--- src/rtl/store_commit_buffer_pkg.sv ---
// Shared definitions for the store commit buffer: subtype codes, tag constants, drain FSM states.
package store_commit_buffer_pkg;
  localparam int SCB_ROB_W = 6;

  localparam logic [2:0] SUB_SB = 3'b000;
  localparam logic [2:0] SUB_SH = 3'b001;
  localparam logic [2:0] SUB_SW = 3'b010;

  localparam logic [6:0]           STORE_OPCODE = 7'b0100011;
  localparam logic [SCB_ROB_W-1:0] INVALID_ROB  = 6'b010000;

  typedef enum logic {
    DRAIN_IDLE,
    DRAIN_REQ
  } drain_state_t;
endpackage

--- src/rtl/store_commit_buffer_lane_align.sv ---
// Combinational byte-lane formatter: subtype and low address bits -> byte enables,
// lane-replicated write data and a misalignment/invalid-subtype fault flag.
module store_lane_align
  import store_commit_buffer_pkg::*;
(
  input  logic [2:0]  subtype,
  input  logic [1:0]  addr_lo,
  input  logic [31:0] data,
  output logic [3:0]  be,
  output logic [31:0] wdata,
  output logic        fault
);

  always_comb begin
    be    = 4'b0000;
    wdata = 32'h0;
    fault = 1'b0;
    case (subtype)
      SUB_SB: begin
        be    = 4'b0001 << addr_lo;
        wdata = {4{data[7:0]}};
      end
      SUB_SH: begin
        be    = addr_lo[1] ? 4'b1100 : 4'b0011;
        wdata = {2{data[15:0]}};
        fault = addr_lo[0];
      end
      SUB_SW: begin
        be    = 4'b1111;
        wdata = data;
        fault = |addr_lo;
      end
      default: fault = 1'b1;
    endcase
  end

endmodule

--- src/rtl/store_commit_buffer.sv ---
// In-order store buffer: accepts stores from the RS, broadcasts acceptance, waits for ROB commit,
// then drains committed stores to memory over req/ack. Flush discards the uncommitted tail.
module store_commit_buffer
  import store_commit_buffer_pkg::*;
#(
  parameter int DEPTH = 4,
  parameter int ROB_W = SCB_ROB_W
) (
  input  logic             clock,
  input  logic             reset,
  input  logic             store_enable,
  input  logic [ROB_W-1:0] store_robnum,
  input  logic [31:0]      store_data,
  input  logic [31:0]      store_addr,
  input  logic [2:0]       store_subtype,
  output logic             store_ready,
  input  logic             commit_valid,
  input  logic [ROB_W-1:0] commit_robnum,
  input  logic             flush,
  output logic             mem_req,
  output logic [31:0]      mem_addr,
  output logic [31:0]      mem_wdata,
  output logic [3:0]       mem_be,
  input  logic             mem_ack,
  output logic             cast,
  output logic [ROB_W-1:0] cast_robnum,
  output logic [31:0]      cast_data,
  output logic             cast_fault,
  output logic             overflow_err
);

  localparam int PW = $clog2(DEPTH);
  localparam int CW = PW + 1;

  logic [DEPTH-1:0] ent_valid, ent_committed, ent_fault;
  logic [ROB_W-1:0] ent_robnum  [DEPTH];
  logic [31:0]      ent_data    [DEPTH];
  logic [31:0]      ent_addr    [DEPTH];
  logic [2:0]       ent_subtype [DEPTH];

  logic [PW-1:0] head, tail;
  logic [CW-1:0] count;
  drain_state_t  state;

  logic [DEPTH-1:0] commit_hit, committed_next;
  logic [CW-1:0]    n_committed;
  logic             enq, pop, start_req, head_ready, head_fault;
  logic [3:0]       enq_be, head_be;
  logic [31:0]      enq_wdata, head_wdata;
  logic             enq_fault, head_lane_fault;
  logic             unused_lane;

  assign store_ready = (count < CW'(DEPTH));
  // A flush in the same cycle wins over a new store.
  assign enq         = store_enable && store_ready && !flush;

  always_comb begin
    commit_hit  = '0;
    n_committed = '0;
    for (int i = 0; i < DEPTH; i++) begin
      commit_hit[i] = commit_valid && ent_valid[i] && (ent_robnum[i] == commit_robnum);
    end
    committed_next = ent_committed | commit_hit;
    for (int i = 0; i < DEPTH; i++) begin
      if (ent_valid[i] && committed_next[i]) n_committed = n_committed + CW'(1);
    end
  end

  // Using committed_next lets a commit arriving this cycle start the drain immediately.
  assign head_ready = ent_valid[head] && committed_next[head];
  assign head_fault = ent_fault[head];
  assign start_req  = (state == DRAIN_IDLE) && head_ready && !head_fault;
  assign pop        = ((state == DRAIN_IDLE) && head_ready && head_fault) ||
                      ((state == DRAIN_REQ) && mem_ack);

  store_lane_align u_enq_align (
    .subtype (store_subtype),
    .addr_lo (store_addr[1:0]),
    .data    (store_data),
    .be      (enq_be),
    .wdata   (enq_wdata),
    .fault   (enq_fault)
  );

  store_lane_align u_head_align (
    .subtype (ent_subtype[head]),
    .addr_lo (ent_addr[head][1:0]),
    .data    (ent_data[head]),
    .be      (head_be),
    .wdata   (head_wdata),
    .fault   (head_lane_fault)
  );

  assign unused_lane = ^{enq_be, enq_wdata, head_lane_fault};

  always_ff @(posedge clock or posedge reset) begin
    if (reset) begin
      ent_valid     <= '0;
      ent_committed <= '0;
      ent_fault     <= '0;
      head          <= '0;
      tail          <= '0;
      count         <= '0;
      overflow_err  <= 1'b0;
    end else begin
      ent_committed <= committed_next;
      if (store_enable && !store_ready) overflow_err <= 1'b1;

      if (flush) begin
        // Committed entries are contiguous from head, so the survivors end at head + n_committed.
        ent_valid <= ent_valid & committed_next;
        tail      <= head + n_committed[PW-1:0];
        count     <= n_committed - CW'(pop);
      end else begin
        count <= count + CW'(enq) - CW'(pop);
      end

      if (pop) begin
        ent_valid[head] <= 1'b0;
        head            <= head + PW'(1);
      end

      if (enq) begin
        ent_valid[tail]     <= 1'b1;
        ent_committed[tail] <= 1'b0;
        ent_fault[tail]     <= enq_fault;
        tail                <= tail + PW'(1);
      end
    end
  end

  always_ff @(posedge clock) begin
    if (enq) begin
      ent_robnum[tail]  <= store_robnum;
      ent_data[tail]    <= store_data;
      ent_addr[tail]    <= store_addr;
      ent_subtype[tail] <= store_subtype;
    end
  end

  always_ff @(posedge clock or posedge reset) begin
    if (reset) begin
      cast        <= 1'b0;
      cast_robnum <= ROB_W'(INVALID_ROB);
      cast_data   <= 32'h0;
      cast_fault  <= 1'b0;
    end else begin
      cast        <= enq;
      cast_robnum <= enq ? store_robnum : ROB_W'(INVALID_ROB);
      cast_data   <= enq ? store_addr : 32'h0;
      cast_fault  <= enq ? enq_fault : 1'b0;
    end
  end

  always_ff @(posedge clock or posedge reset) begin
    if (reset) begin
      state     <= DRAIN_IDLE;
      mem_req   <= 1'b0;
      mem_addr  <= 32'h0;
      mem_wdata <= 32'h0;
      mem_be    <= 4'b0000;
    end else begin
      case (state)
        DRAIN_IDLE: begin
          if (start_req) begin
            state     <= DRAIN_REQ;
            mem_req   <= 1'b1;
            mem_addr  <= {ent_addr[head][31:2], 2'b00};
            mem_wdata <= head_wdata;
            mem_be    <= head_be;
          end
        end
        DRAIN_REQ: begin
          if (mem_ack) begin
            state     <= DRAIN_IDLE;
            mem_req   <= 1'b0;
            mem_addr  <= 32'h0;
            mem_wdata <= 32'h0;
            mem_be    <= 4'b0000;
          end
        end
        default: state <= DRAIN_IDLE;
      endcase
    end
  end

endmodule

--- config.mk ---
export PLATFORM = asap7
export DESIGN_NAME = store_commit_buffer
export DESIGN_NICKNAME = d
export VERILOG_FILES = /design/src/rtl/store_commit_buffer_pkg.sv /design/src/rtl/store_commit_buffer_lane_align.sv /design/src/rtl/store_commit_buffer.sv
export SDC_FILE = /design/constraint.sdc
export NUM_CORES = 1
export LEC_CHECK = 0
export ABC_AREA = 1
export BUFFER_PORTS_ARGS = -buffer_cell BUFx4_ASAP7_75t_R
export CAP_MARGIN = 10
export CELL_PAD_IN_SITES_DETAIL_PLACEMENT = 0
export CELL_PAD_IN_SITES_GLOBAL_PLACEMENT = 2
export CORE_MARGIN = 0.75
export CORE_UTILIZATION = 40
export CORNER = TC
export CTS_CLUSTER_SIZE = 20
export DETAILED_ROUTE_END_ITERATION = 8
export PLACE_DENSITY_LB_ADDON = 0.1
export SLEW_MARGIN = 20
export SYNTH_ARGS = -nofsm -noshare
export SYNTH_HDL_FRONTEND = slang
export SYNTH_HIERARCHICAL = 1
export SYNTH_MINIMUM_KEEP_SIZE = 0
export SYNTH_SLANG_ARGS = --single-unit
--- constraint.sdc ---
# times in ps, capacitances in fF
create_clock -name clock -period 630 [get_ports clock]
set_clock_uncertainty 15 [all_clocks]
set_input_delay 63 -clock clock [delete_from_list [all_inputs] [get_ports clock]]
set_output_delay 63 -clock clock [all_outputs]
set_load 3 [all_outputs]
==> flow_summary.toml, run 1 <==
[pwr]
share_clk_of_total_power_pct = 14.3
switching_share_pct = 36.4
share_seq_of_total_power_pct = 41.1
power.switching_uw = 1400
total_leakage_power_uw = 0.237
power.ir.vdd_worst_uv = 3540
areal_power_density_over_the_cells_mw_per_mm2 = 12100
p_int_uw = 2450
power_frac_comb_pct = 44.5

[layout]
antenna_cells = 0
area_growth_syn_to_layout_pct = 16.7
fin_cells = 2700
nNetsFinal = 2530
postLayoutCellArea_um2 = 318
drive_gt1_share_pct = 21.9
highest_count_cells_in_the_layout_ignoring_fill_and_taps = "423 x INVx1_ASAP7_75t_R, 312 x NOR2x1_ASAP7_75t_R, 312 x AO21x1_ASAP7_75t_R"
mostFrequentLayoutCell = "INVx1_ASAP7_75t_R"
fillers = 3587

[timing]
final.hold.worst_slack_ps = 5.40
worst_pin_slew_ps = 236
grt_setup_unrepaired = "no"
finalHoldViolCount = 0
tns_ps = 0
timing.final.crit_period_ps = 513
worst_relative_slew_slack_pct = 26.3
max_clock_freq_mhz = 1950
timing.final.max_slew_violations = 0
post_route_fraction_of_the_period_consumed_by_the_critical_path_pct = 81.4
postLayoutSetupSlackWorst_ps = 117
setup_viol = 0

[critical_path]
worstSetupStartpoint = "head[1]"
timing.critical_path.cells = "INVx2, NOR2x1, BUFx6f, AOI22x1, AND2x2, BUFx3, NAND2x2, AND2x4, AO32x1"
cp_num_buf_inv = 3
setup.reg_to_reg.worst_slack_ps = 117
setup.worst_path.end = "mem_wdata[17]"
setup_cp_type = "flop to flop"
timing.rr.start = "head[1]"
number_of_cells_on_the_worst_reg_to_reg_path = 9
highest_delay_cell_along_the_critical_path = "DFFASRHQNx1_ASAP7_75t_R"
timing.critical_path.depth = 9
reg2reg_to = "mem_wdata[17]"
timing.critical_path.from_type = "flop"
arrival_time_reported_for_the_critical_path_endpoint_ps = 570
cell_class_contributing_the_biggest_share_of_worst_path_delay = "simple AND/OR/NAND/NOR gates"
critical_path.max_stage_delay_ps = 89
setup.worst_path.end_class = "flop"
critical_path_required_ps = 687
worstPathMaxFanout = 67

[placed_design]
gp_congestion = 0.539
dp.cells = 2494
detailed_place.area_um2 = 297
placement.setup.worst_slack_ps = 116
dp_hpwl_mm = 3.71
buffer_ports.inserted = 193

[clocking]
ctsResizeCount = 0
cts.htree.levels = 1
longest_clk_path_bufs = 3
cts_tree = "built"
cts-root-buf = "BUFx8_ASAP7_75t_R"
cts_buffers = 25
clock_transition_at_path_regs_ps = 16
insertion_delay_ps = 97
numClockSinks = 420

[floorplan]
core-area_um2 = 675
die_area_um2 = 761
dieWidth_um = 27.6
start_util_pct = 40.3
placement_rows = 96
ioPinCount = 196
die_span_in_y_um = 27.6

[route]
drt_pass1_iterations = 6
routedWlPerCell_um = 2.18
total_length_of_routed_wires_mm = 5.88
route.detailed.vias_per_inst = 6.65
postRouteAntennaNets = 0
drtIter0Drc = 430
route.detailed.drc = 0
num_vias = 17900

[global_route]
first_global_vias = 16900
grtUsageTotal_pct = 9.22
overflow = 0
maximum_number_of_pins_on_one_net_before_global_route_repair = 133
wire_length_of_the_first_global_routing_pass_mm = 9.09

[worst_hold_path]
worst_hold_startpoint = "store_data[28]"
min_path_type = "primary input to flop"

[synthesis]
mappedNetlistArea_um2 = 272
synth_cells = 2044
synthesis.yosys.warnings = 34
synth_area_per_cell_um2 = 0.133

[job]
cap_viol_max_count = 0

[run_status]
outcome = "finished clean"
-- layout make-up --
| type | instances | area (um^2) | area share (%) |
|---|---|---|---|
| repair buffers | 382 | 34.4 | 10.8 |
| tie cells | 130 | 5.69 | 1.79 |
| well taps | 241 | 7.03 | 2.21 |
| multi-input cells | 1059 | 109 | 34.4 |
| flip-flops and latches | 420 | 134 | 42.1 |
| clock inverters | 3 | 0.233 | 0.0735 |
| inverters | 426 | 18.7 | 5.90 |
| clock buffers | 39 | 8.73 | 2.75 |
-- metal layers --
metal / wire, um / part of all wire [%] / GRT usage, % / up-vias
M1: - / - / - / 7209
M2: 2730 / 46 / 24.0 / 9914
M3: 2650 / 45 / 17.9 / 689
M4: 377 / 6.4 / 1.87 / 133
M5: 123 / 2.1 / 1.38 / 0
M6: 0 / 0 / 0 / 0
M7: 0 / 0 / 0 / -
-- worst min path at each step --
stage	end	slack (ps)	depth (start not counted)
6_report	ent_data[3][28]	5	3
3_5_place_dp	mem_req	44	1
2_1_floorplan	mem_req	40	1
5_1_grt	ent_data[3][28]	0.4	3
4_1_cts	ent_addr[0][12]	0.05	3
3_3_place_gp	mem_req	43	1
-- what timing repair did --
action	4_1_cts	5_1_grt
endpoints found under the hold margin	383	13
hold buffers	158	6
setup buffers	0	0
-- state kept, by name, indices dropped and copies added (netlist names) --
| register | count |
|---|---|
| ent_data | 128 |
| mem_be | 4 |
| ent_robnum | 24 |
| cast_robnum | 6 |
| ent_valid | 4 |
| head | 2 |
| overflow_err | 1 |
| ent_addr | 128 |
| ent_committed | 4 |
| cast_fault | 1 |
| cast | 1 |
| ent_fault | 4 |
| ent_subtype | 12 |
| mem_req | 1 |
| mem_wdata | 32 |
| tail | 2 |
| state | 1 |
| mem_addr | 30 |
| cast_data | 32 |
| count | 3 |
-- power by group through the flow --
stage / Combinational, uW / Clock (uW) / Sequential [uW]
2_1_floorplan: 1460 / 0 / 1590
3_3_place_gp: 1690 / 0 / 1610
3_5_place_dp: 1700 / 0 / 1610
4_1_cts: 1720 / 565 / 1590
5_1_grt: 1820 / 587 / 1600
6_report: 1710 / 552 / 1580
-- metrics by stage --
step	total power [uW]	utilization, %
finish	3850	47.1
global route	4010	47.1
CTS	3870	47.0
detailed placement	3310	44.0
global placement	3300	44.0
floorplan	3040	-
-- tightest hold or removal path, delay by kind of cell --
| kind | cells | cell delay [ps] |
|---|---|---|
| compound gates | 1 | 21 |
| buf+inv | 2 | 41 |
Note: power is estimated with default switching activity, not from simulation.
==> inputs of run 2 (changes only) <==
--- a/config.mk
+++ b/config.mk
@@ -11,7 +11,7 @@
 export CELL_PAD_IN_SITES_DETAIL_PLACEMENT = 0
 export CELL_PAD_IN_SITES_GLOBAL_PLACEMENT = 2
 export CORE_MARGIN = 0.75
-export CORE_UTILIZATION = 40
+export CORE_UTILIZATION = 36
 export CORNER = TC
 export CTS_CLUSTER_SIZE = 20
 export DETAILED_ROUTE_END_ITERATION = 8
==> constraint.sdc (replaced) <==
# times in ps, capacitances in fF
create_clock -name clock -period 430 [get_ports clock]
set_clock_uncertainty 15 [all_clocks]
set_input_delay 43 -clock clock [delete_from_list [all_inputs] [get_ports clock]]
set_output_delay 43 -clock clock [all_outputs]
set_load 3 [all_outputs]
==> flow_summary.toml, run 2 (synthesis gave the netlist of run 1 again) <==
[run_status]
outcome = "finished clean"

[global_route]
grtUsageTotal_pct = 9.03
wire_length_of_the_first_global_routing_pass_mm = 9.61
maximum_number_of_pins_on_one_net_before_global_route_repair = 68
first_global_vias = 17700
overflow = 0

[route]
m4_length_um = 328
route.detailed.vias_per_inst = 6.43
total_length_of_routed_wires_mm = 6.33
wirelength_m2_mm = 2.89
drt_pass1_iterations = 4
postRouteAntennaNets = 0
routedWlPerCell_um = 2.19
drtIter0Drc = 449
route.detailed.drc = 0
num_vias = 18600
dr_wl_m3_mm = 2.97

[layout]
area_growth_syn_to_layout_pct = 22.5
drive_gt1_share_pct = 27.5
mostFrequentLayoutCell = "INVx1_ASAP7_75t_R"
antenna_cells = 0
fillers = 3910
top_regs = "ent_addr x128, ent_data x128"
nNetsFinal = 2710
final_core_util_pct = 44.5
fin_cells = 2895
highest_count_cells_in_the_layout_ignoring_fill_and_taps = "420 x INVx1_ASAP7_75t_R, 312 x AO21x1_ASAP7_75t_R, 310 x BUFx2_ASAP7_75t_R"

[pwr]
total_leakage_power_uw = 0.259
power.ir.vdd_worst_uv = 6450
areal_power_density_over_the_cells_mw_per_mm2 = 17500

[critical_path]
setup.reg_to_reg.worst_slack_ps = 10
setup_cp_type = "flop to flop"
worstPathMaxFanout = 14
worstSetupStartpoint = "head[0]"
setup.worst_path.end_class = "flop"
critical_path_required_ps = 488
timing.critical_path.from_type = "flop"
arrival_time_reported_for_the_critical_path_endpoint_ps = 479
timing.rr.start = "head[0]"

[placed_design]
dp_hpwl_mm = 4.18
gp_congestion = 0.532
buffer_ports.inserted = 193
dp.cells = 2537

[floorplan]
placement_rows = 101
ioPinCount = 196
core-area_um2 = 750
die_area_um2 = 841
start_util_pct = 36.3
dieWidth_um = 29.0
die_span_in_y_um = 29.0

[clocking]
longest_clk_path_bufs = 3
numClockSinks = 420
cts.htree.levels = 1
clock_transition_at_path_regs_ps = 17
insertion_delay_ps = 98
cts_tree = "built"
cts_buffers = 25
cts-root-buf = "BUFx8_ASAP7_75t_R"

[timing]
setup_viol = 0
timing.final.max_slew_violations = 0
final.hold.worst_slack_ps = 5.04
grt_setup_unrepaired = "no"
worst_relative_slew_slack_pct = 54.5
worst_pin_slew_ps = 145
finalHoldViolCount = 0
max_clock_freq_mhz = 2380
post_route_fraction_of_the_period_consumed_by_the_critical_path_pct = 97.8
timing.final.crit_period_ps = 420

[worst_hold_path]
worst_hold_startpoint = "store_addr[0]"
min_path_type = "primary input to flop"

[job]
cap_viol_max_count = 0
==> run 2: worst paths after layout <==
kind                                    endpoint  cells past startpoint
worst max-delay path               mem_wdata[31]                      8
worst min-delay path                cast_data[0]                      4
worst max register to register     mem_wdata[31]                      8
worst min register to register  ent_committed[3]                      1
max in group asynchronous         cast_robnum[1]                      7
min in group asynchronous         cast_robnum[4]                      6
==> run 2: timing repair <==
| action | in CTS | in global routing |
|---|---|---|
| setup endpoints to repair | 48 | 61 |
| endpoints found under the hold margin | 421 | 14 |
| pin swaps | 0 | 15 |
| resized for setup | 1 | 10 |
| hold buffers | 297 | 5 |
| setup buffers | 1 | 11 |
==> run 2: layout make-up <==
class,count,area [um^2],area share [%]
tap,253,7.38,2.21
clock inverter,4,0.321,0.0962
timing repair buffer,562,49.3,14.8
clock buffer,41,9.04,2.71
sequential,420,134,40.1
multi-input combinational,1059,109,32.8
tie,130,5.69,1.71
inverter,426,18.8,5.64
==> run 2: power by group <==
group | leakage (uW) | internal (uW) | switching [uW]
Clock | 0.0139 | 429 | 402
Sequential | 0.0867 | 1980 | 338
Combinational | 0.158 | 1320 | 1370
Total | 0.259 | 3720 | 2110
==> run 2: routing by layer <==
layer  up-vias  track usage, %  share of wire [%]
M7           -               0                  0
M6           0               0                  0
M5           0            1.23                2.1
M4         142            1.64                5.2
M3         622            18.2                 47
M2       10300            22.9                 46
M1        7572               -                  -
==> run 2: worst max-delay path: stages, from the launching register on <==
cell and delay (ps):
DFFASRHQNx1_ASAP7_75t_R 78, AND2x2_ASAP7_75t_R 50, AO22x1_ASAP7_75t_R 36, AO221x1_ASAP7_75t_R 41, BUFx3_ASAP7_75t_R 41, INVx1_ASAP7_75t_R 54, NAND3x1_ASAP7_75t_R 28, NAND3x1_ASAP7_75t_R 18
AO32x1_ASAP7_75t_R 27
==> run 2: metrics by stage <==
step / instance area [um^2] / setup WS [ps] / TNS [ps] / total power (uW)
after CTS: 332 / 3.59 / 0 / 5840
after global placement: 300 / -3.47 / -44.3 / 4890
final: 333 / 9.63 / 0 / 5830
after global routing: 333 / 0.445 / 0 / 6080
after floorplan: 278 / 8.62 / 0 / 4460
after detailed placement: 300 / -6.41 / -82.0 / 4910
==> inputs of run 3 (changes only) <==
--- a/config.mk
+++ b/config.mk
@@ -16,6 +16,7 @@
 export CTS_CLUSTER_SIZE = 20
 export DETAILED_ROUTE_END_ITERATION = 8
 export PLACE_DENSITY_LB_ADDON = 0.1
+export RECOVER_POWER = 50
 export SLEW_MARGIN = 20
 export SYNTH_ARGS = -nofsm -noshare
 export SYNTH_HDL_FRONTEND = slang
==> flow_summary.toml, run 3 (synthesis gave the netlist of run 1 again) <==
[run_status]
outcome = "finished clean"

[route]
routedWlPerCell_um = 2.19
num_vias = 18600
drtIter0Drc = 429
postRouteAntennaNets = 0
route.detailed.drc = 0
drt_pass1_iterations = 4
total_length_of_routed_wires_mm = 6.34
route.detailed.vias_per_inst = 6.44

[layout]
area_growth_syn_to_layout_pct = 22.3
highest_count_cells_in_the_layout_ignoring_fill_and_taps = "421 x INVx1_ASAP7_75t_R, 320 x BUFx2_ASAP7_75t_R, 312 x AO21x1_ASAP7_75t_R"
mostFrequentLayoutCell = "INVx1_ASAP7_75t_R"
top_regs = "ent_addr x128, ent_data x128"
antenna_cells = 0
final_core_util_pct = 44.4
fillers = 3911
drive_gt1_share_pct = 27.5
postLayoutCellArea_um2 = 333
nNetsFinal = 2710

[floorplan]
ioPinCount = 196
start_util_pct = 36.3
die_span_in_y_um = 29.0
dieWidth_um = 29.0
core-area_um2 = 750
placement_rows = 101
die_area_um2 = 841

[pwr]
power.ir.vdd_worst_uv = 6460
areal_power_density_over_the_cells_mw_per_mm2 = 17500
fin_total_pwr_uw = 5830
total_leakage_power_uw = 0.257

[clocking]
cts_buffers = 25
cts.htree.levels = 1
numClockSinks = 420
cts-root-buf = "BUFx8_ASAP7_75t_R"
clock_transition_at_path_regs_ps = 17
cts_tree = "built"
longest_clk_path_bufs = 3
insertion_delay_ps = 98

[critical_path]
timing.critical_path.cells = "AND2x2, AO22x1, AO221x1, BUFx3, INVx1, NAND3x1, NAND3x1, AO32x1"
critical_path.max_stage_delay_ps = 78
timing.critical_path.from_type = "flop"
critical_path_required_ps = 490
critical_path.most_common_cell = "NAND3x1_ASAP7_75t_R"
setup.worst_path.end_class = "flop"
reg2reg_to = "mem_wdata[30]"
timing.critical_path.depth = 8
worstPathMaxFanout = 14
setup.reg_to_reg.worst_slack_ps = 9
setup_cp_type = "flop to flop"
arrival_time_reported_for_the_critical_path_endpoint_ps = 481
cell_class_contributing_the_biggest_share_of_worst_path_delay = "compound AO/OA/AOI/OAI gates"
worstSetupStartpoint = "head[0]"
timing.rr.start = "head[0]"
highest_delay_cell_along_the_critical_path = "DFFASRHQNx1_ASAP7_75t_R"
cp_num_buf_inv = 2
number_of_cells_on_the_worst_reg_to_reg_path = 8

[global_route]
overflow = 0
grtUsageTotal_pct = 9.03
wire_length_of_the_first_global_routing_pass_mm = 9.61
first_global_vias = 17700
maximum_number_of_pins_on_one_net_before_global_route_repair = 68

[placed_design]
gp_congestion = 0.532
buffer_ports.inserted = 193
detailed_place.area_um2 = 300
dp_hpwl_mm = 4.18

[timing]
timing.final.max_slew_violations = 0
grt_setup_unrepaired = "no"
finalHoldViolCount = 0
max_clock_freq_mhz = 2380
worst_pin_slew_ps = 230
setup_viol = 0
post_route_fraction_of_the_period_consumed_by_the_critical_path_pct = 97.9
timing.final.crit_period_ps = 421
worst_relative_slew_slack_pct = 28.1

[worst_hold_path]
hold_end = "cast_data[0]"
hold-path-cell-count = 4
worst_hold_startpoint = "store_addr[0]"
min_path_type = "primary input to flop"

[job]
cap_viol_max_count = 0
## run 3: cell count changes in the layout (fill, tap and decap cells not counted)
cell | previous run | this run
BUFx2_ASAP7_75t_R | 310 | 320
BUFx3_ASAP7_75t_R | 45 | 39
BUFx6f_ASAP7_75t_R | 17 | 14
BUFx10_ASAP7_75t_R | 4 | 3
INVx1_ASAP7_75t_R | 420 | 421
INVx4_ASAP7_75t_R | 2 | 1
## run 3: layout make-up
class	instances	area [um^2]	share of cell area, %
Multi-Input combinational cell	1059	109	32.8
Timing Repair Buffer	562	48.8	14.7
Clock inverter	4	0.321	0.0963
Sequential cell	420	134	40.2
Tie cell	130	5.69	1.71
Inverter	426	18.7	5.63
Tap cell	253	7.38	2.22
Clock buffer	41	9.04	2.72
## run 3: layer usage
layer  global-route usage (%)  routed length (um)  vias to the layer above
M6                          0                   0                        0
M2                       22.9                2890                    10300
M1                          -                   -                     7572
M3                       18.2                2980                      613
M5                       1.23                 129                        0
M4                       1.64                 335                      140
M7                          0                   0                        -
## run 3: report_power, final
part,total [uW],leakage [uW],internal (uW),switching [uW]
Clock,832,0.0139,429,403
Combinational,2680,0.157,1310,1370
Sequential,2320,0.0867,1980,338
## run 3: how the worst max path moves through the flow
stage,endpoint
2_1_floorplan,count[2]
3_3_place_gp,mem_addr[10]
3_5_place_dp,mem_addr[8]
4_1_cts,mem_be[0]
5_1_grt,mem_wdata[0]
6_report,mem_wdata[30]
## run 3: worst reg2reg max path, stage by stage (launching register included)
cell and delay [ps]:
DFFASRHQNx1_ASAP7_75t_R 78, AND2x2_ASAP7_75t_R 50, AO22x1_ASAP7_75t_R 38, AO221x1_ASAP7_75t_R 41, BUFx3_ASAP7_75t_R 42, INVx1_ASAP7_75t_R 58
NAND3x1_ASAP7_75t_R 30, NAND3x1_ASAP7_75t_R 19, AO32x1_ASAP7_75t_R 27
## run 3: through the flow
stage / hold WS, ps / setup slack (ps) / cells / setup TNS [ps]
final: 5.75 / 9.05 / 2895 / 0
after detailed placement: 46.2 / -6.41 / 2537 / -82.0
after CTS: 0.0837 / 3.59 / 2880 / 0
after floorplan: 24.8 / 8.62 / 2172 / 0
after global routing: 0.144 / 0.445 / 2895 / 0
after global placement: 46.2 / -3.47 / 2537 / -44.3
## run 3: repair_timing
item | in CTS | in global routing
resized for setup | 1 | 10
setup buffers | 1 | 11
hold endpoints to repair | 421 | 14
hold buffers | 297 | 5
setup endpoints to repair | 48 | 61
pin swaps | 0 | 15
cloned | 0 | 0
